This run uses the ASAP7 PDK with modified .lib files. The gates' delay, capacitance and power values were changed, so the results differ from those of the original ASAP7. The other PDK files (.lef, .gds, wire RC) are unchanged.

$ cat src/rtl/digital_timer_pkg.sv
// digital_timer_pkg: FSM state encoding and default parameters shared by the timer controller
package digital_timer_pkg;
    typedef enum logic [1:0] {
        IDLE  = 2'd0,
        RUN   = 2'd1,
        PAUSE = 2'd2,
        DONE  = 2'd3
    } state_t;
    localparam int          DEF_TICK_DIV  = 50_000_000;
    localparam logic [11:0] DEF_LIMIT_BCD = 12'h999;
endpackage

$ cat src/rtl/timer_btn_cond.sv
// timer_btn_cond: synchronise a raw button, debounce it when DEBOUNCE_EN is defined, emit a one-cycle press pulse
module timer_btn_cond #(
    parameter int SYNC_STAGES = 2,
    parameter int DEB_CYCLES  = 1_000_000
) (
    input  logic clk,
    input  logic rst_n,
    input  logic btn,
    output logic press
);
`ifdef DEBOUNCE_EN
    localparam bit DEB_ON = 1'b1;
`else
    localparam bit DEB_ON = 1'b0;
`endif
    logic [SYNC_STAGES-1:0] sync;
    logic                   level;
    logic                   level_q;
    // Shift the asynchronous button through the synchroniser chain
    always_ff @(posedge clk or negedge rst_n) begin
        if (!rst_n) sync <= '0;
        else        sync <= {sync[SYNC_STAGES-2:0], btn};
    end
    if (DEB_ON && DEB_CYCLES > 0) begin : g_deb
        localparam int DW = $clog2(DEB_CYCLES + 1);
        logic [DW-1:0] deb_cnt;
        logic          deb_level;
        // Adopt a new level only after it has differed from the current one for DEB_CYCLES cycles in a row
        always_ff @(posedge clk or negedge rst_n) begin
            if (!rst_n) begin
                deb_level <= 1'b0;
                deb_cnt   <= '0;
            end else if (sync[SYNC_STAGES-1] == deb_level) begin
                deb_cnt   <= '0;
            end else if (deb_cnt == DW'(DEB_CYCLES - 1)) begin
                deb_level <= sync[SYNC_STAGES-1];
                deb_cnt   <= '0;
            end else begin
                deb_cnt   <= deb_cnt + 1'b1;
            end
        end
        assign level = deb_level;
    end else begin : g_raw
        assign level = sync[SYNC_STAGES-1];
    end
    // Register the rising edge of the conditioned level so a held button yields one pulse
    always_ff @(posedge clk or negedge rst_n) begin
        if (!rst_n) begin
            level_q <= 1'b0;
            press   <= 1'b0;
        end else begin
            level_q <= level;
            press   <= level & ~level_q;
        end
    end
endmodule

$ cat src/rtl/digital_timer_ctrl.sv
// digital_timer_ctrl: run/pause/clear sequencer and tick prescaler for a 3-digit BCD counter; define DEBOUNCE_EN to debounce the buttons
module digital_timer_ctrl
    import digital_timer_pkg::*;
#(
    parameter int          TICK_DIV    = DEF_TICK_DIV,
    parameter logic [11:0] LIMIT_BCD   = DEF_LIMIT_BCD,
    parameter int          SYNC_STAGES = 2,
    parameter int          DEB_CYCLES  = 1_000_000
) (
    input  logic        clk_50MHz,
    input  logic        reset,
    input  logic        btn_start,
    input  logic        btn_clear,
    input  logic [11:0] cnt_bcd,
    output logic        cnt_en,
    output logic        cnt_clr,
    output logic        running,
    output logic        paused,
    output logic        done
);
    localparam int PW = $clog2(TICK_DIV);
    state_t        state, nxt;
    logic [PW-1:0] presc, presc_nxt;
    logic          start_p, clear_p, at_limit, wrap, en_nxt, clr_nxt, counting;
    timer_btn_cond #(.SYNC_STAGES(SYNC_STAGES), .DEB_CYCLES(DEB_CYCLES)) u_start (
        .clk(clk_50MHz), .rst_n(reset), .btn(btn_start), .press(start_p)
    );
    timer_btn_cond #(.SYNC_STAGES(SYNC_STAGES), .DEB_CYCLES(DEB_CYCLES)) u_clear (
        .clk(clk_50MHz), .rst_n(reset), .btn(btn_clear), .press(clear_p)
    );
    assign at_limit = cnt_bcd == LIMIT_BCD;
    assign wrap     = presc == PW'(TICK_DIV - 1);
    assign counting = state == RUN && !at_limit;
    // Next state and strobes; limit beats clear, clear beats start
    always_comb begin
        clr_nxt   = clear_p && !(state == RUN && at_limit);
        en_nxt    = counting && !clear_p && wrap;
        presc_nxt = (clr_nxt || state == IDLE) ? '0 : counting ? (wrap ? '0 : presc + 1'b1) : presc;
        nxt       = state;
        case (state)
            IDLE:    nxt = (start_p && !clear_p) ? RUN : IDLE;
            RUN:     nxt = at_limit ? DONE : clear_p ? IDLE : start_p ? PAUSE : RUN;
            PAUSE:   nxt = clear_p ? IDLE : start_p ? RUN : PAUSE;
            default: nxt = clear_p ? IDLE : DONE;
        endcase
    end
    // State, prescaler and registered outputs
    always_ff @(posedge clk_50MHz or negedge reset) begin
        if (!reset) begin
            state   <= IDLE;
            presc   <= '0;
            cnt_en  <= 1'b0;
            cnt_clr <= 1'b0;
            running <= 1'b0;
            paused  <= 1'b0;
            done    <= 1'b0;
        end else begin
            state   <= nxt;
            presc   <= presc_nxt;
            cnt_en  <= en_nxt;
            cnt_clr <= clr_nxt;
            running <= nxt == RUN;
            paused  <= nxt == PAUSE;
            done    <= nxt == DONE;
        end
    end
endmodule
$ cat config.mk
export PLATFORM = asap7
export DESIGN_NAME = digital_timer_ctrl
export DESIGN_NICKNAME = d
export VERILOG_FILES = /design/src/rtl/digital_timer_pkg.sv /design/src/rtl/timer_btn_cond.sv /design/src/rtl/digital_timer_ctrl.sv
export SDC_FILE = /design/constraint.sdc
export NUM_CORES = 1
export LEC_CHECK = 0
export BUFFER_PORTS_ARGS = -buffer_cell BUFx2_ASAP7_75t_R
export CORE_AREA = 0.5 0.5 9.8 10
export CORNER = TC
export CTS_CLUSTER_SIZE = 12
export DETAILED_ROUTE_END_ITERATION = 6
export DIE_AREA = 0 0 10.3 10.5
export GPL_TIMING_DRIVEN = 1
export PLACE_DENSITY = 0.62
export SLEW_MARGIN = 15
export SYNTH_ARGS = -nofsm -noshare
export SYNTH_HDL_FRONTEND = slang
export SYNTH_SLANG_ARGS = --single-unit
export TC_NLDM_LIB_FILES = /design/modified/asap7sc7p5t_AO_RVT_TT_nldm_211120.lib /design/modified/asap7sc7p5t_INVBUF_RVT_TT_nldm_220122.lib /design/modified/asap7sc7p5t_OA_RVT_TT_nldm_211120.lib /design/modified/asap7sc7p5t_SIMPLE_RVT_TT_nldm_211120.lib /design/modified/asap7sc7p5t_SEQ_RVT_TT_nldm_220123.lib
$ cat constraint.sdc
# times in ps, capacitances in fF
create_clock -name clk_50MHz -period 305 [get_ports clk_50MHz]
set_input_delay 61 -clock clk_50MHz [delete_from_list [all_inputs] [get_ports clk_50MHz]]
set_output_delay 61 -clock clk_50MHz [all_outputs]
set_load 5 [all_outputs]
$ cat asap7_excerpts/config.mk
# Some lines of asap7/config.mk
# A value set with ?= is a default, which the design's own settings replace.
export DONT_USE_CELLS          = *x1p*_ASAP7* *xp*_ASAP7*
export DONT_USE_CELLS          += SDF* ICG*
export PLACE_DENSITY ?= 0.60
export MIN_ROUTING_LAYER       ?= M2
export MIN_CLK_ROUTING_LAYER   ?= M4
export MAX_ROUTING_LAYER       ?= M7
$ cat asap7_excerpts/tech.lef
# Some lines of asap7/lef/asap7_tech_1x_201209.lef
LAYER M1
  TYPE ROUTING ;
  DIRECTION VERTICAL ;
  PITCH 0.036 ;
  WIDTH 0.018 ;
END M1
LAYER M2
  TYPE ROUTING ;
  DIRECTION HORIZONTAL ;
  WIDTH 0.018 ;
  PITCH 0.045 0.036 ;
END M2
LAYER M3
  TYPE ROUTING ;
  DIRECTION VERTICAL ;
  PITCH 0.036 ;
  WIDTH 0.018 ;
END M3
LAYER M4
  TYPE ROUTING ;
  DIRECTION HORIZONTAL ;
  PITCH 0.048 ;
  WIDTH 0.024 ;
END M4
LAYER M5
  TYPE ROUTING ;
  DIRECTION VERTICAL ;
  PITCH 0.048 ;
  WIDTH 0.024 ;
END M5
LAYER M6
  TYPE ROUTING ;
  DIRECTION HORIZONTAL ;
  PITCH 0.064 ;
  WIDTH 0.032 ;
END M6
LAYER M7
  TYPE ROUTING ;
  DIRECTION VERTICAL ;
  PITCH 0.064 ;
  WIDTH 0.032 ;
  TYPE ROUTING ;
  DIRECTION VERTICAL ;
END M7
# Some lines of asap7/lef/asap7sc7p5t_28_R_1x_220121a.lef
SITE asap7sc7p5t
  CLASS CORE ;
  SIZE 0.054 BY 0.270 ;
END asap7sc7p5t
$ cat asap7_excerpts/setRC.tcl
# Some lines of asap7/setRC.tcl
# Resistance in kohm and capacitance in fF, per um of wire. Final timing uses extracted values instead.
set_layer_rc -layer M2 -resistance 4.62311E-02 -capacitance 1.84542E-01
set_layer_rc -layer M3 -resistance 3.63251E-02 -capacitance 1.53955E-01
set_layer_rc -layer M4 -resistance 2.03083E-02 -capacitance 1.89434E-01
set_layer_rc -layer M5 -resistance 1.93005E-02 -capacitance 1.71593E-01
set_layer_rc -layer M6 -resistance 1.18619E-02 -capacitance 1.76146E-01
set_layer_rc -layer M7 -resistance 1.25311E-02 -capacitance 1.47030E-01
set_wire_rc -signal -resistance 3.23151E-02 -capacitance 1.73323E-01
set_wire_rc -clock -resistance 5.13971E-02 -capacitance 1.44549E-01
$ cat asap7_excerpts/modified/cells.lib
/* modified .lib: these are not the original PDK's values */
/* An excerpt, not the whole library; the values are the modified ones that the flow read. It holds,
   for a selection of cell families, the type with the most instances after synthesis (run 1). Some
   cells of the worst setup path after layout (run 1) are included. Delay tables are given for some
   arcs of that path, cut to the rows and columns near its slews and loads. Of an arc's conditions,
   only those that set its delay on the path are kept. Further tables are examples, with their first
   few index points only. Units and nominal conditions, the same in each file, are given once.
   Everything else is left out. */
/* /design/modified/asap7sc7p5t_AO_RVT_TT_nldm_211120.lib (modified) */
library (asap7sc7p5t_AO_RVT_TT_nldm_211120) {
  delay_model : table_lookup;
  capacitive_load_unit (1,ff);
  leakage_power_unit : "1pW";
  time_unit : "1ps";
  voltage_unit : "1V";
  nom_voltage : 0.7;
  lu_table_template (delay_template_7x7_x1) {
    variable_1 : input_net_transition;
    variable_2 : total_output_net_capacitance;
  }
  cell (AO21x1_ASAP7_75t_R) {
    area : 0.08748;
    leakage_power () {
      value : 155.306;
    }
    pin (Y) {
      direction : output;
      function : "(A1 * A2) + (B)";
      max_capacitance : 46.08;
      timing () {
        related_pin : "A1";
        timing_sense : positive_unate;
        timing_type : combinational;
        cell_rise (delay_template_7x7_x1) {
          index_1 ("5, 10");
          index_2 ("0.72, 1.44, 2.88");
          values ( \
            "11.2751, 13.4881, 17.5094", \
            "12.0243, 14.2362, 18.2538" \
          );
        }
      }
    }
    pin (A1) {
      direction : input;
      capacitance : 0.45038;
      rise_capacitance : 0.45038;
      fall_capacitance : 0.443458;
    }
    pin (A2) {
      direction : input;
      capacitance : 0.461716;
      rise_capacitance : 0.461716;
      fall_capacitance : 0.461384;
    }
    pin (B) {
      direction : input;
      capacitance : 0.462297;
      rise_capacitance : 0.457253;
      fall_capacitance : 0.462297;
    }
  }
}
/* /design/modified/asap7sc7p5t_INVBUF_RVT_TT_nldm_220122.lib (modified) */
library (asap7sc7p5t_INVBUF_RVT_TT_nldm_211120) {
  lu_table_template (delay_template_7x7_x1) {
    variable_1 : input_net_transition;
    variable_2 : total_output_net_capacitance;
  }
  power_lut_template (power_template_7x7_x1) {
    variable_1 : input_transition_time;
    variable_2 : total_output_net_capacitance;
  }
  cell (BUFx2_ASAP7_75t_R) {
    area : 0.0729;
    leakage_power () {
      value : 121.419;
    }
    pin (Y) {
      direction : output;
      function : "A";
      max_capacitance : 92.16;
      timing () {
        related_pin : "A";
        timing_sense : positive_unate;
        timing_type : combinational;
        cell_rise (delay_template_7x7_x1) {
          index_1 ("5, 10");
          index_2 ("1.44, 2.88, 5.76");
          values ( \
            "16.7963, 20.0848, 26.0107", \
            "18.5594, 21.7788, 27.8133" \
          );
        }
      }
    }
    pin (A) {
      direction : input;
      capacitance : 0.571679;
      rise_capacitance : 0.571679;
      fall_capacitance : 0.571626;
    }
  }
  cell (INVx1_ASAP7_75t_R) {
    area : 0.04374;
    leakage_power () {
      value : 71.6223;
    }
    pin (Y) {
      direction : output;
      function : "!A";
      max_capacitance : 46.08;
      timing () {
        related_pin : "A";
        timing_sense : negative_unate;
        timing_type : combinational;
        cell_rise (delay_template_7x7_x1) {
          index_1 ("5, 10");
          index_2 ("0.72, 1.44");
          values ( \
            "6.76901, 9.64443", \
            "8.52537, 11.3836" \
          );
        }
      }
      internal_power () {
        related_pin : "A";
        rise_power (power_template_7x7_x1) {
          index_1 ("5, 10");
          index_2 ("0.72, 1.44");
          values ( \
            "0.134949, 0.13848", \
            "0.129023, 0.132354" \
          );
        }
      }
    }
    pin (A) {
      direction : input;
      capacitance : 0.588932;
      rise_capacitance : 0.588932;
      fall_capacitance : 0.588665;
    }
  }
}
/* /design/modified/asap7sc7p5t_OA_RVT_TT_nldm_211120.lib (modified) */
library (asap7sc7p5t_OA_RVT_TT_nldm_211120) {
  lu_table_template (delay_template_7x7_x1) {
    variable_1 : input_net_transition;
    variable_2 : total_output_net_capacitance;
  }
  cell (OA21x2_ASAP7_75t_R) {
    area : 0.10206;
    leakage_power () {
      value : 183.157;
    }
    pin (Y) {
      direction : output;
      function : "(A1 * B) + (A2 * B)";
      max_capacitance : 92.16;
      timing () {
        related_pin : "A1";
        timing_sense : positive_unate;
        timing_type : combinational;
        cell_rise (delay_template_7x7_x1) {
          index_1 ("5, 10, 20");
          index_2 ("1.44, 2.88, 5.76");
          values ( \
            "10.9381, 12.8506, 16.17", \
            "11.7268, 13.638, 16.9532", \
            "13.4435, 15.3256, 18.6467" \
          );
        }
      }
    }
    pin (A1) {
      direction : input;
      capacitance : 0.52695;
      rise_capacitance : 0.519788;
      fall_capacitance : 0.52695;
    }
    pin (A2) {
      direction : input;
      capacitance : 0.555646;
      rise_capacitance : 0.554728;
      fall_capacitance : 0.555646;
    }
    pin (B) {
      direction : input;
      capacitance : 0.544021;
      rise_capacitance : 0.544021;
      fall_capacitance : 0.536855;
    }
  }
}
/* /design/modified/asap7sc7p5t_SIMPLE_RVT_TT_nldm_211120.lib (modified) */
library (asap7sc7p5t_SIMPLE_RVT_TT_nldm_211120) {
  lu_table_template (delay_template_7x7_x1) {
    variable_1 : input_net_transition;
    variable_2 : total_output_net_capacitance;
  }
  power_lut_template (power_template_7x7_x1) {
    variable_1 : input_transition_time;
    variable_2 : total_output_net_capacitance;
  }
  cell (AND2x2_ASAP7_75t_R) {
    area : 0.08748;
    leakage_power () {
      value : 197.718;
    }
    pin (Y) {
      direction : output;
      function : "(A * B)";
      max_capacitance : 92.16;
    }
    pin (A) {
      direction : input;
      capacitance : 0.386661;
      rise_capacitance : 0.386661;
      fall_capacitance : 0.376082;
    }
    pin (B) {
      direction : input;
      capacitance : 0.421058;
      rise_capacitance : 0.42082;
      fall_capacitance : 0.421058;
    }
  }
  cell (AND2x4_ASAP7_75t_R) {
    area : 0.1458;
    pin (Y) {
      direction : output;
      function : "(A * B)";
      max_capacitance : 184.32;
      timing () {
        related_pin : "B";
        timing_sense : positive_unate;
        timing_type : combinational;
        cell_rise (delay_template_7x7_x1) {
          index_1 ("5, 10");
          index_2 ("2.88, 5.76, 11.52");
          values ( \
            "10.4583, 12.4702, 15.9851", \
            "11.3002, 13.3051, 16.8227" \
          );
        }
      }
    }
    pin (A) {
      direction : input;
      capacitance : 0.818256;
      rise_capacitance : 0.818256;
      fall_capacitance : 0.800112;
    }
    pin (B) {
      direction : input;
      capacitance : 0.789134;
      rise_capacitance : 0.78836;
      fall_capacitance : 0.789134;
    }
  }
  cell (NAND2x1_ASAP7_75t_R) {
    area : 0.08748;
    leakage_power () {
      value : 147.802;
    }
    pin (Y) {
      direction : output;
      function : "(!A) + (!B)";
      max_capacitance : 46.08;
      timing () {
        related_pin : "A";
        timing_sense : negative_unate;
        timing_type : combinational;
        cell_rise (delay_template_7x7_x1) {
          index_1 ("5, 10, 20");
          index_2 ("0.72, 1.44, 2.88");
          values ( \
            "7.05643, 9.07208, 13.0035", \
            "8.2229, 10.3047, 14.223", \
            "10.7105, 12.7531, 16.7199" \
          );
        }
      }
    }
    pin (A) {
      direction : input;
      capacitance : 1.02979;
      rise_capacitance : 1.02979;
      fall_capacitance : 0.99213;
    }
    pin (B) {
      direction : input;
      capacitance : 1.02994;
      rise_capacitance : 1.0284;
      fall_capacitance : 1.02994;
    }
  }
  cell (NOR2x1_ASAP7_75t_R) {
    area : 0.08748;
    leakage_power () {
      value : 101.758;
    }
    pin (Y) {
      direction : output;
      function : "(!A * !B)";
      max_capacitance : 46.08;
      timing () {
        related_pin : "A";
        timing_sense : negative_unate;
        timing_type : combinational;
        cell_rise (delay_template_7x7_x1) {
          index_1 ("5, 10");
          index_2 ("0.72, 1.44, 2.88");
          values ( \
            "9.30614, 12.1194, 17.6615", \
            "10.8138, 13.6492, 19.2202" \
          );
        }
      }
    }
    pin (A) {
      direction : input;
      capacitance : 0.831129;
      rise_capacitance : 0.799907;
      fall_capacitance : 0.831129;
    }
    pin (B) {
      direction : input;
      capacitance : 0.844259;
      rise_capacitance : 0.844259;
      fall_capacitance : 0.842209;
    }
  }
  cell (OR4x1_ASAP7_75t_R) {
    area : 0.10206;
    leakage_power () {
      value : 141.235;
    }
    pin (Y) {
      direction : output;
      function : "(A) + (B) + (C) + (D)";
      max_capacitance : 46.08;
      internal_power () {
        related_pin : "D";
        rise_power (power_template_7x7_x1) {
          index_1 ("5, 10, 20");
          index_2 ("0.72, 1.44, 2.88");
          values ( \
            "0.104853, 0.109167, 0.112924", \
            "0.101501, 0.105609, 0.109553", \
            "0.0971733, 0.100159, 0.103748" \
          );
        }
      }
    }
    pin (A) {
      direction : input;
      capacitance : 0.57829;
      rise_capacitance : 0.57829;
      fall_capacitance : 0.574723;
    }
    pin (B) {
      direction : input;
      capacitance : 0.535299;
      rise_capacitance : 0.524842;
      fall_capacitance : 0.535299;
    }
    pin (C) {
      direction : input;
      capacitance : 0.531344;
      rise_capacitance : 0.520918;
      fall_capacitance : 0.531344;
    }
    pin (D) {
      direction : input;
      capacitance : 0.550215;
      rise_capacitance : 0.538148;
      fall_capacitance : 0.550215;
    }
  }
  cell (OR5x1_ASAP7_75t_R) {
    area : 0.11664;
    pin (Y) {
      direction : output;
      function : "(A) + (B) + (C) + (D) + (E)";
      max_capacitance : 46.08;
      timing () {
        related_pin : "D";
        timing_sense : positive_unate;
        timing_type : combinational;
        cell_fall (delay_template_7x7_x1) {
          index_1 ("10, 20, 40");
          index_2 ("0.72, 1.44, 2.88");
          values ( \
            "34.3694, 37.7772, 43.2176", \
            "35.8851, 39.2794, 44.7386", \
            "38.5471, 41.9513, 47.3944" \
          );
        }
      }
    }
    pin (A) {
      direction : input;
      capacitance : 0.501161;
      rise_capacitance : 0.501161;
      fall_capacitance : 0.499838;
    }
    pin (B) {
      direction : input;
      capacitance : 0.455577;
      rise_capacitance : 0.444411;
      fall_capacitance : 0.455577;
    }
    pin (C) {
      direction : input;
      capacitance : 0.453966;
      rise_capacitance : 0.44248;
      fall_capacitance : 0.453966;
    }
    pin (D) {
      direction : input;
      capacitance : 0.454577;
      rise_capacitance : 0.44333;
      fall_capacitance : 0.454577;
    }
    pin (E) {
      direction : input;
      capacitance : 0.490766;
      rise_capacitance : 0.478704;
      fall_capacitance : 0.490766;
    }
  }
  cell (TIEHIx1_ASAP7_75t_R) {
    area : 0.04374;
    leakage_power () {
      value : 1.26264;
    }
    pin (H) {
      direction : output;
      function : "1";
    }
  }
  cell (XNOR2x2_ASAP7_75t_R) {
    area : 0.16038;
    leakage_power () {
      value : 413.94;
    }
    pin (Y) {
      direction : output;
      function : "(A * B) + (!A * !B)";
      max_capacitance : 92.16;
    }
    pin (A) {
      direction : input;
      capacitance : 1.07965;
      rise_capacitance : 1.07492;
      fall_capacitance : 1.07965;
    }
    pin (B) {
      direction : input;
      capacitance : 1.04379;
      rise_capacitance : 1.04379;
      fall_capacitance : 0.927705;
    }
  }
  cell (XOR2x2_ASAP7_75t_R) {
    area : 0.16038;
    pin (Y) {
      direction : output;
      function : "(A * !B) + (!A * B)";
      max_capacitance : 92.16;
      timing () {
        related_pin : "B";
        timing_sense : negative_unate;
        timing_type : combinational;
        when : "A";
        cell_rise (delay_template_7x7_x1) {
          index_1 ("10, 20");
          index_2 ("1.44, 2.88");
          values ( \
            "28.4482, 31.5944", \
            "31.3237, 34.4695" \
          );
        }
      }
    }
    pin (A) {
      direction : input;
      capacitance : 1.02213;
      rise_capacitance : 0.931453;
      fall_capacitance : 1.02213;
    }
    pin (B) {
      direction : input;
      capacitance : 1.07895;
      rise_capacitance : 1.07895;
      fall_capacitance : 1.07041;
    }
  }
}
/* /design/modified/asap7sc7p5t_SEQ_RVT_TT_nldm_220123.lib (modified) */
library (asap7sc7p5t_SEQ_RVT_TT_nldm_220123) {
  lu_table_template (delay_template_7x7) {
    variable_1 : input_net_transition;
    variable_2 : total_output_net_capacitance;
  }
  power_lut_template (passive_power_template_7x1) {
    variable_1 : input_transition_time;
  }
  cell (DFFASRHQNx1_ASAP7_75t_R) {
    area : 0.37908;
    leakage_power () {
      value : 372.236;
    }
    pin (QN) {
      direction : output;
      function : "IQN";
      max_capacitance : 46.08;
      timing () {
        related_pin : "CLK";
        timing_sense : non_unate;
        timing_type : rising_edge;
        cell_fall (delay_template_7x7) {
          index_1 ("20, 40, 80");
          index_2 ("2.88, 5.76, 11.52");
          values ( \
            "36.8762, 43.7262, 54.7531", \
            "39.7667, 46.6188, 57.6535", \
            "43.9593, 50.8133, 61.8497" \
          );
        }
      }
    }
    pin (CLK) {
      direction : input;
      capacitance : 0.430496;
      rise_capacitance : 0.430496;
      fall_capacitance : 0.428819;
      internal_power () {
        when : "(!D * !RESETN * !SETN * !QN)";
        rise_power (passive_power_template_7x1) {
          index_1 ("5, 10, 20");
          values ( \
            "0.469945, 0.46483, 0.456241" \
          );
        }
      }
    }
    pin (D) {
      direction : input;
      capacitance : 0.522361;
      rise_capacitance : 0.522361;
      fall_capacitance : 0.519642;
    }
    pin (RESETN) {
      direction : input;
      capacitance : 0.688005;
      rise_capacitance : 0.688005;
      fall_capacitance : 0.685711;
    }
    pin (SETN) {
      direction : input;
      capacitance : 1.00389;
      rise_capacitance : 1.00183;
      fall_capacitance : 1.00389;
    }
    ff (IQN,IQNN) {
      clear : "!SETN";
      clocked_on : "CLK";
      next_state : "!D";
      preset : "!RESETN";
    }
  }
}
# results with the modified .lib
# --- Use of the excerpt's cells after synthesis (run 1) ---
synth_cell_usage:
  columns: ["cell", "count", "total_area_um2"]
  rows:
  - ["DFFASRHQNx1", 41, 15.542]
  - ["INVx1", 37, 1.618]
  - ["OR4x1", 21, 2.143]
  - ["NOR2x1", 18, 1.575]
  - ["AND2x2", 12, 1.050]
  - ["NAND2x1", 11, 0.962]
  - ["OA21x2", 10, 1.021]
  - ["AO21x1", 9, 0.787]
  - ["BUFx2", 9, 0.656]
  - ["XNOR2x2", 3, 0.481]
  - ["XOR2x2", 3, 0.481]
  - ["OR5x1", 2, 0.233]
  - ["AND2x4", 1, 0.146]
  - ["TIEHIx1", 1, 0.044]
  - ["types not in the excerpt (14)", 65, 7.086]
  - ["total", 243, 33.826]

# --- Cell delays on the worst setup path of the routed design (run 1) ---
# With extracted wires. A load is pins plus wire; the timer also models wire resistance, so a delay can differ from the table's value at that load.
layout_path_start:
  kind: "register to register"
  launch_clock_arrival_ps: 52.0
layout_path_arcs:
  columns: ["cell", "arc", "edge_in_out", "input_wire_delay_ps", "in_slew_ps", "fanout", "load_cap_fF", "arc_delay_ps"]
  rows:
  - ["DFFASRHQNx1", "CLK -> QN", "rise -> fall", 0.0, 35.1, 9, 6.32, 46.8]
  - ["OR5x1", "D -> Y", "fall -> fall", 0.4, 31.6, 2, 1.53, 41.1]
  - ["OR3x1", "C -> Y", "fall -> fall", 0.2, 16.9, 9, 6.77, 39.6]
  - ["OR4x1", "C -> Y", "fall -> fall", 1.2, 41.3, 2, 1.25, 34.5]
  - ["OR4x1", "D -> Y", "fall -> fall", 0.1, 13.5, 1, 1.15, 30.5]
  - ["XOR2x2", "B -> Y", "fall -> rise", 0.1, 12.9, 1, 0.87, 28.0]
  - ["AND2x4", "B -> Y", "rise -> rise", 0.1, 8.4, 1, 0.55, 9.4]
layout_capture:
  arrival_time_ps: 284.0
  required_time_ps: 348.2
  setup_slack_ps: 64.2

# results with the modified .lib
==> results.md, run 1 <==
* CP required at 348 ps
* Global-route wire length before repair at 980 µm
* DRT antenna net count at 0
* Final setup fails at 0
* Critical Setup Path Class: register to register
* WL M2 at roughly 250 µm
* Sequential fraction of the synthesis area at ~46%
* Synth Cell Area at between 30 and 40 µm²
* CTS tree: done
* Fmax at just over 4000 MHz
* Share of cells above drive strength 1 at between 20% and 30%
* M2 Use GR at between 15 and 20%
* M4 usage at under 10%
* Crit path arrival time at approximately 280 ps
* H-tree Lvls at 2
* Synth Register Bits at 41
* Layout Nets at 315
* Hpwl dp at 416 µm
* GPL Wtd Cong at ~0.55
* M4 wire length at ~30 µm
* Initial Util at 38.8%
* Setup_tns at 0 ps
* Die ar. at between 100 and 150 µm²
* Cell mode on critical path: OR4x1
* All-Layer GR Usage at 6.98%
* DR iter-0 viols at 36
* GR peak layer: M2
* Slowest stage delay, CP at approximately 47 ps
* Critical-path cell list: OR5x1, OR3x1, OR4x1, OR4x1, XOR2x2, AND2x4
* Die W at ~10 µm
* Via/cell ratio at roughly 6.3
* Clock latency on the worst-skew pair at approximately 53 ps
* Postcts setup bufs at 0
* Largest cells by area after synthesis: DFFASRHQNx1, OR4x1, INVx1
* Pwr Total at between 0.3 and 0.4 mW
* CP max FO at 9
* Max rail drop VDD at between 2000 and 2500 µV
* TritonCTS Buffers at 5
* IO Count at 21
* Clock tree root driver cell: BUFx2
* # diodes at 0
* Worst Tran Pin Value at 167 ps
* Synth cell count leaders: DFFASRHQNx1, INVx1, OR4x1
* RSZ-0062 raised after global routing: false
* Remaining routing DRC violations at 0
* Bufs and invs on worst path at 0
* M3 track utilization from global routing at about 14%
* Avg Cell Area, Syn at between 0.1 and 0.15 µm²
* M3 routed WL at between 200 and 300 µm
* Final worst slack at approximately 64 ps
* Async SR Flop Fraction at 100%
* Prevailing post-synth register cell: DFFASRHQNx1
* P per Cell Area at 8890 nW/µm²
* Gate family responsible for the most delay along the worst path: simple AND/OR/NAND/NOR gates
* Core Util, Final at between 40% and 50%
* WL per Instance at ~1.6 µm
* Post-CTS sizing at 0
* Hold buffer count at cts at 0
* Skew final at between 4 and 5 ps
* Pre-CTS setup slack at 71.4 ps
* Largest net degree at the start of global routing at 42
* Synthesized netlist cell count at about 240
* Clk sinks at just over 40
* Vias at between 2000 and 2500
* Core Region at slightly below 90 µm²
* Num rows at 35
* Number of buffers inserted by port buffering at 20
* Max-slew violation count at 0
* Fin. Hold Viols at 0
* Cell with the most instances after synthesis: DFFASRHQNx1
* Leak Pwr at ~32 nW
* CP Launch Type: register
* Status: finished clean
* Number of max-cap violations at 0
* Initial DRT Pass Iterations at 4
* CP max-delay cell: DFFASRHQNx1
* Final WL at between 500 and 600 µm
* Tmin final at around 240 ps
* Max clock buf depth at 2
* Vias in the first global route at approximately 2100
* Final period util at 79.0%
* Synth cell types at 28
* Syn. warnings at 1
* Largest area contributor in the netlist: DFFASRHQNx1
* Max-slew headroom at between 40 and 50%
* Die Span Y at ~11 µm
* Top-area cell type share of the netlist area at roughly 46%
* Total congestion overflow at 0
* Worst setup EP type: register
* Layout area overhead at 14.7%
* Worst-path clk slew at approximately 35 ps
* Worst hold path type: input pin to register
-- through the flow --
step / hold slack, ps / instance area, µm² / cells
global route: 6.53 / 38.8 / 370
detailed placement: 26.2 / 38.1 / 362
global placement: 26.0 / 38.1 / 362
floorplan: 25.4 / 35.6 / 283
CTS: 10.2 / 38.8 / 370
finish: 12.7 / 38.8 / 370
-- kinds of logic after synthesis --
family                 Yosys count  synth area share [%]
AND/OR/NAND/NOR                108                  29.9
buffers and inverters           48                  7.59
AO/OA/AOI/OAI                   39                  13.6
XOR/XNOR                         6                  2.84
flip-flops                      41                  45.9
other                            1                 0.129
-- flip-flops by register name, indices dropped and copies added (netlist names) --
register,count
state,2
cnt_clr,1
u_clear.press,1
paused,1
u_start.sync,2
cnt_en,1
u_start.level_q,1
u_clear.level_q,1
done,1
running,1
u_clear.sync,2
u_start.press,1
presc,26
-- final cells by class --
type                            instances  area [µm²]
Multi-Input combinational cell        153        15.7
Tap cell                               70        2.04
Inverter                               37        1.62
Sequential cell                        41        15.5
Clock buffer                            7       0.612
Fill cell                             468        48.4
Timing Repair Buffer                   20        1.46
Clock inverter                          1      0.0729
Tie cell                               41        1.79
-- worst paths after layout --
| check | from | to | slack [ps] | depth (start not counted) |
|---|---|---|---|---|
| min reg2reg | u_clear.level_q | u_clear.press | 24 | 1 |
| max in group asynchronous | reset | u_clear.level_q | 220 | 1 |
| max reg2reg | presc[7] | presc[24] | 64 | 6 |
| max | presc[7] | presc[24] | 64 | 6 |
| min | btn_start | u_start.sync[0] | 13 | 1 |
| min in group asynchronous | reset | presc[22] | 56 | 1 |
-- power by group --
group,total (mW),internal [mW],switching (mW)
Sequential,0.186,0.181,0.00534
Combinational,0.0612,0.0283,0.0329
Clock,0.0976,0.0478,0.0498
-- routing by layer --
layer / up-vias / part of all wire [%]
M5: 0 / 1.9
M2: 1302 / 43
M6: 0 / 0
M3: 96 / 50
M1: 905 / -
M7: - / 0
M4: 16 / 5.2
-- layout by cell type (no fill, tap or decap) --
master and instances:
AND5x1 4, OR4x1 21, OR3x1 16, OR5x1 2
AO21x1 9, AND2x2 12, AOI211x1 2, OAI22x1 1
XOR2x2 3, AND3x1 10, INVx3 1, OA31x2 2
OA21x2 10, AO31x2 1, OAI21x1 3, BUFx2 26
AO32x1 1, NOR2x1 18, AND2x4 1, TIEHIx1 41
AOI21x1 4, AND4x1 8, INVx1 37, DFFASRHQNx1 41
BUFx8 1, OR2x2 5, NAND2x1 11, OA211x2 6
XNOR2x2 3
Power figures use the tool's default switching activity.
==> run 2, diff against run 1 <==
- PLACE_DENSITY: 0.62 -> 0.64
- clock period: 305 -> 220 ps (I/O delays scaled with it)
# results with the modified .lib
==> run 2 against run 1 <==
Net effect:
- clock skew increased by 0.54 ps
- first-iteration DRC count shrank 44%
- clock power rose by 36%
- cell area rose by 1.5%
- core utilization up 0.69 points
- highest routed layer unchanged
==> results.md, run 2 (same netlist as run 1, synthesis figures left out) <==
* Critical Setup Path Class: register to register
* CP Launch Type: register
* M4 wire length at ~34 µm
* Critical-path cell list: OR5x1, OR3x1, BUFx3, OR2x2, OR4x1, AOI21x1, AO21x1
* IO Count at 21
* Largest net degree at the start of global routing at 42
* Fmax at 4690 MHz
* Max rail drop VDD at ~3100 µV
* Reg power frac at between 50 and 60%
* Via/cell ratio at 6.21
* TritonCTS Buffers at 5
* Pre-CTS setup slack at around 11 ps
* Top reg by flops: presc
* Final WL at 570 µm
* Max-slew violation count at 0
* GPL Wtd Cong at ~0.55
* CP max FO at 8
* CTS tree: done
* Status: finished clean
* RSZ-0062 raised after global routing: false
* Tmin final at around 210 ps
* Int Pwr at 0.354 mW
* H-tree Lvls at 2
* Final period util at just under 100%
* Clock share of power at between 20 and 30%
* Switching power of the nets at 0.124 mW
* Hpwl dp at around 430 µm
* Skew final at between 5 and 6 ps
* Clock latency on the worst-skew pair at approximately 54 ps
* WL per Instance at 1.51 µm
* Switch share at about 26%
* Global-route wire length before repair at 978 µm
* WL M2 at approximately 230 µm
* CP required at 263 ps
* Core Region at between 80 and 90 µm²
* Max clock buf depth at 2
* Die ar. at ~110 µm²
* Max-slew headroom at between 40% and 50%
* Vias in the first global route at between 2000 and 2500
* Num rows at 35
* Die Span Y at approximately 11 µm
* P per Cell Area at 12100 nW/µm²
* Commonest non-fill, non-tap cells in the layout: DFFASRHQNx1, TIEHIx1, INVx1
* Leak Pwr at about 33 nW
* Crit path arrival time at 256 ps
* Worst hold path type: input pin to register
* Setup_tns at 0 ps
* DRT antenna net count at 0
* Initial Util at between 30% and 40%
* Layout Nets at around 320
* CP max-delay cell: DFFASRHQNx1
* Postcts setup bufs at 0
* Total congestion overflow at 0
* Clk sinks at approximately 40
* M3 routed WL at just under 300 µm
* Initial DRT Pass Iterations at 3
* Vias at around 2300
* Final setup fails at 0
* # diodes at 0
* Slowest stage delay, CP at roughly 44 ps
* Layout area overhead at 16.5%
* Worst setup EP type: register
* Clock tree root driver cell: BUFx2
* Worst-path clk slew at approximately 37 ps
* Worst Tran Pin Value at 166 ps
* All-Layer GR Usage at 6.82%
* Max FFs per register at 26
* Die W at slightly above 10 µm
* Share of cells above drive strength 1 at roughly 25%
* Final worst slack at roughly 6.7 ps
* Remaining routing DRC violations at 0
* DR iter-0 viols at 20
* Logic gate share of total power at 18.2%
* Number of buffers inserted by port buffering at 20
* Fin. Hold Viols at 0
* Number of max-cap violations at 0
* Fillers at 465
-- run 2: cell count changes in the layout (fill, tap and decap cells not counted) --
cell | previous run | this run
BUFx2 | 26 | 27
BUFx3 | 0 | 5
INVx4 | 0 | 1
-- run 2: critical path, delay by kind of cell, from the launching register on --
kind                   cells  cell delay [ps]
AOI/OAI and AO/OA          2               19
buffers and inverters      1               25
and+or+nand+nor            4              115
DFF                        1               44
-- run 2: repair_timing --
action | in CTS | in global routing
hold buffers | 2 | 0
setup endpoints to repair | 0 | 0
hold endpoints to repair | 2 | 0
resized for setup | 0 | 0
-- run 2: worst paths after layout --
| check | cells past startpoint | to | slack (ps) | startpoint |
|---|---|---|---|---|
| max | 7 | presc[25] | 7 | presc[0] |
| min | 2 | u_start.sync[0] | 10 | btn_start |
| max reg2reg | 7 | presc[25] | 7 | presc[0] |
| min reg2reg | 1 | u_clear.sync[1] | 25 | u_clear.sync[0] |
| max in group asynchronous | 1 | u_clear.sync[1] | 154 | reset |
| min in group asynchronous | 1 | presc[21] | 38 | reset |
-- run 2: metrics by stage --
| stage | total power [mW] | util (%) | cell area (µm²) | hold WS, ps | std cells |
|---|---|---|---|---|---|
| 2_1_floorplan | 0.336 | - | 35.6 | 25.4 | 283 |
| 3_3_place_gp | 0.353 | 44.2 | 38.6 | 26.2 | 367 |
| 3_5_place_dp | 0.353 | 44.2 | 38.6 | 26.7 | 367 |
| 4_1_cts | 0.481 | 45.2 | 39.4 | 8.13 | 377 |
| 5_1_grt | 0.493 | 45.2 | 39.4 | 4.99 | 377 |
| 6_report | 0.478 | 45.2 | 39.4 | 9.97 | 377 |
-- run 2: power by group through the flow --
stage | clock network [mW] | logic [mW] | registers (mW)
floorplan | 0 | 0.0720 | 0.264
global placement | 0 | 0.0865 | 0.267
finish | 0.133 | 0.0871 | 0.258
global route | 0.143 | 0.0915 | 0.258
CTS | 0.136 | 0.0874 | 0.258
detailed placement | 0 | 0.0864 | 0.267
-- run 2: routing by layer --
layer | GRT usage (%) | share of wire, %
M3 | 14.3 | 52
M5 | 1.60 | 1.6
M2 | 15.7 | 41
M6 | 0 | 0
M4 | 1.54 | 6.0
M7 | 0 | 0
-- run 2: layout make-up --
type                    count  area (µm²)  area share (%)
tie cells                  41        1.79            4.55
inverters                  37        1.62            4.11
clock buffers               6       0.539            1.37
clock inverters             2       0.160           0.407
multi-input cells         153        15.7            39.8
repair buffers             27        2.04            5.18
flip-flops and latches     41        15.5            39.4
well taps                  70        2.04            5.18
==> run 3, diff against run 2 <==
- ABC_AREA: default -> 1
- CORE_AREA: 0.5 0.5 9.8 10 -> 0.5 0.5 10.5 10.7
- DIE_AREA: 0 0 10.3 10.5 -> 0 0 11 11.2
- PLACE_DENSITY: 0.64 -> 0.63
- SYNTH_HIERARCHICAL: default -> 1
- SYNTH_MINIMUM_KEEP_SIZE: default -> 0
# results with the modified .lib
==> run 3 against run 2 <==
Net effect:
- final cell count increased by 12%
- core utilization decreased by 0.23 points
- sequential share of layout area decreased by 4.6 points
- global-route usage decreased by 0.20 points
- clock skew increased by 0.28 ps
- largest cell class unchanged
==> results.md, run 3 <==
* Hpwl dp at between 400 and 500 µm
* P per Cell Area at 12400 nW/µm²
* Clock tree root driver cell: BUFx2
* Prevailing post-synth register cell: DFFASRHQNx1
* Remaining routing DRC violations at 0
* Vias in the first global route at approximately 2300
* Tmin final at 165 ps
* RSZ-0062 raised after global routing: false
* All-Layer GR Usage at 6.62%
* GPL Wtd Cong at approximately 0.52
* CP max FO at 1
* Share of cells above drive strength 1 at 28.0%
* Final setup fails at 0
* Num rows at 37
* Global-route wire length before repair at approximately 1000 µm
* Commonest non-fill, non-tap cells in the layout: DFFASRHQNx1, TIEHIx1, INVx1
* Critical Path Start: done
* CP max-delay cell: DFFASRHQNx1
* Largest area contributor in the netlist: DFFASRHQNx1
* Flop2flop setup slack at around 60 ps
* Clock latency on the worst-skew pair at 56 ps
* Multi-input gate area at between 20 and 25 µm²
* Layout area overhead at 14.9%
* Crit Reg-Reg Startpoint: state[0]
* CP Launch Type: register
* Synth Register Bits at 41
* IO Count at 21
* Max-slew violation count at 0
* R2R cell count at 7
* Setup_tns at 0 ps
* Avg Cell Area, Syn at between 0.1 and 0.15 µm²
* Status: finished clean
* Die W at approximately 11 µm
* Postcts setup bufs at 0
* Top reg by flops: presc
* Leak Pwr at 42.1 nW
* Synth cell types at 29
* Fmax at about 6100 MHz
* CTS tree: done
* Worst setup EP type: primary output
* Max FFs per register at 26
* DR iter-0 viols at 11
* Skew final at 5.75 ps
* Critical-path cell list: INVx1, BUFx2
* Async SR Flop Fraction at between 90% and 100%
* Syn. warnings at 34
* Max-slew headroom at about three quarters
* # diodes at 0
* Layout Nets at about 370
* Pre-CTS setup slack at between 30 and 40 ps
* Synthesized netlist cell count at ~290
* Max clock buf depth at 2
* Number of buffers inserted by port buffering at 20
* Total congestion overflow at 0
* Post-CTS sizing at 0
* Critical Setup Path Class: register to primary output
* Final WL at slightly above 600 µm
* Core Util, Final at between 40% and 50%
* Post-Layout Inst Area at roughly 45 µm²
* Pwr Total at 0.552 mW
* Largest cells by area after synthesis: DFFASRHQNx1, OAI21x1, NAND2x1
* Hold buffer count at cts at 2
* Fin. Hold Viols at 0
* Largest net degree at the start of global routing at 30
* Vias at between 2000 and 2500
* Core Region at 99.3 µm²
* Initial DRT Pass Iterations at 3
* Top-area cell type share of the netlist area at between 40% and 50%
* Max rail drop VDD at about 5200 µV
* Die ar. at roughly 120 µm²
* Reg-to-reg endpoint: presc[13]
* Synth cell count leaders: DFFASRHQNx1, INVx1, OAI21x1
* DRT antenna net count at 0
* Synth Cell Area at approximately 39 µm²
* Worst hold path type: input pin to asynchronous set/reset pin
* TritonCTS Buffers at 5
* Sequential fraction of the synthesis area at roughly 40%
* Critical Path End: done
* WL per Instance at between 1 and 1.5 µm
* Final period util at about three quarters
* Worst Tran Pin Value at around 86 ps
* Final worst slack at approximately 55 ps
* Cell with the most instances after synthesis: DFFASRHQNx1
* Worst-path clk slew at 41 ps
* Crit path arrival time at around 120 ps
* H-tree Lvls at 2
* Via/cell ratio at 5.69
* Die Span Y at around 11 µm
* Initial Util at between 30% and 40%
* Clk sinks at slightly above 40
* CP required at ~180 ps
* Number of max-cap violations at 0
* Placed inst area at about 43 µm²
* Slowest stage delay, CP at 32 ps
* Register area at 15.5 µm²
* Fillers at between 500 and 600
-- run 3: changes by cell type after synthesis, moves of 14 or more --
cell     previous run  this run
OR3x1              16         0
NAND2x1            11        32
AND2x2             12        26
OR4x1              21         0
OAI21x1             3        38
-- run 3: critical path: cells and delay by family, from the launching register on --
| kind | cells | cell delay, ps |
|---|---|---|
| buf+inv | 2 | 34 |
| flops | 1 | 32 |
-- run 3: worst min-delay path by stage --
| stage | endpoint | cells past startpoint | slack, ps |
|---|---|---|---|
| floorplan | u_clear/sync[1] | 1 | 25 |
| global placement | u_start/sync[1] | 1 | 26 |
| detailed placement | u_start/sync[1] | 1 | 26 |
| CTS | presc[11] | 1 | 4 |
| global route | presc[11] | 1 | 1 |
| finish | presc[14] | 1 | 4 |
-- run 3: per-layer routing --
layer | up-vias | global-route usage [%] | routed length [µm]
M1 | 975 | - | -
M5 | 0 | 1.61 | 16
M6 | 0 | 0 | 0
M7 | - | 0 | 0
M4 | 22 | 1.63 | 25
M2 | 1344 | 15.7 | 254
M3 | 71 | 13.4 | 315
-- run 3: kinds of logic after synthesis --
| group | share of synthesized area, % |
|---|---|
| AO/OA/AOI/OAI | 14.8 |
| AND/OR/NAND/NOR | 33.5 |
| other | 0.338 |
| flip-flops | 40.0 |
| buffers and inverters | 7.96 |
| XOR/XNOR | 3.38 |
-- run 3: final cells by class --
type	count	share of cell area, %
inverter	46	4.84
multi-input combinational	189	45.0
clock inverter	2	0.360
tap	74	4.84
sequential	41	34.8
clock buffer	6	1.80
tie	41	4.02
timing repair buffer	25	4.32
-- run 3: stage by stage --
step / cells / hold WS (ps)
2_1_floorplan: 323 / 25.4
4_1_cts: 424 / 3.64
3_3_place_gp: 414 / 25.6
5_1_grt: 424 / 1.33
6_report: 424 / 3.95
3_5_place_dp: 414 / 25.8
-- run 3: where the power goes --
part / internal, mW / switching (mW)
registers: 0.264 / 0.0103
logic: 0.0401 / 0.0508
clock network: 0.107 / 0.0788
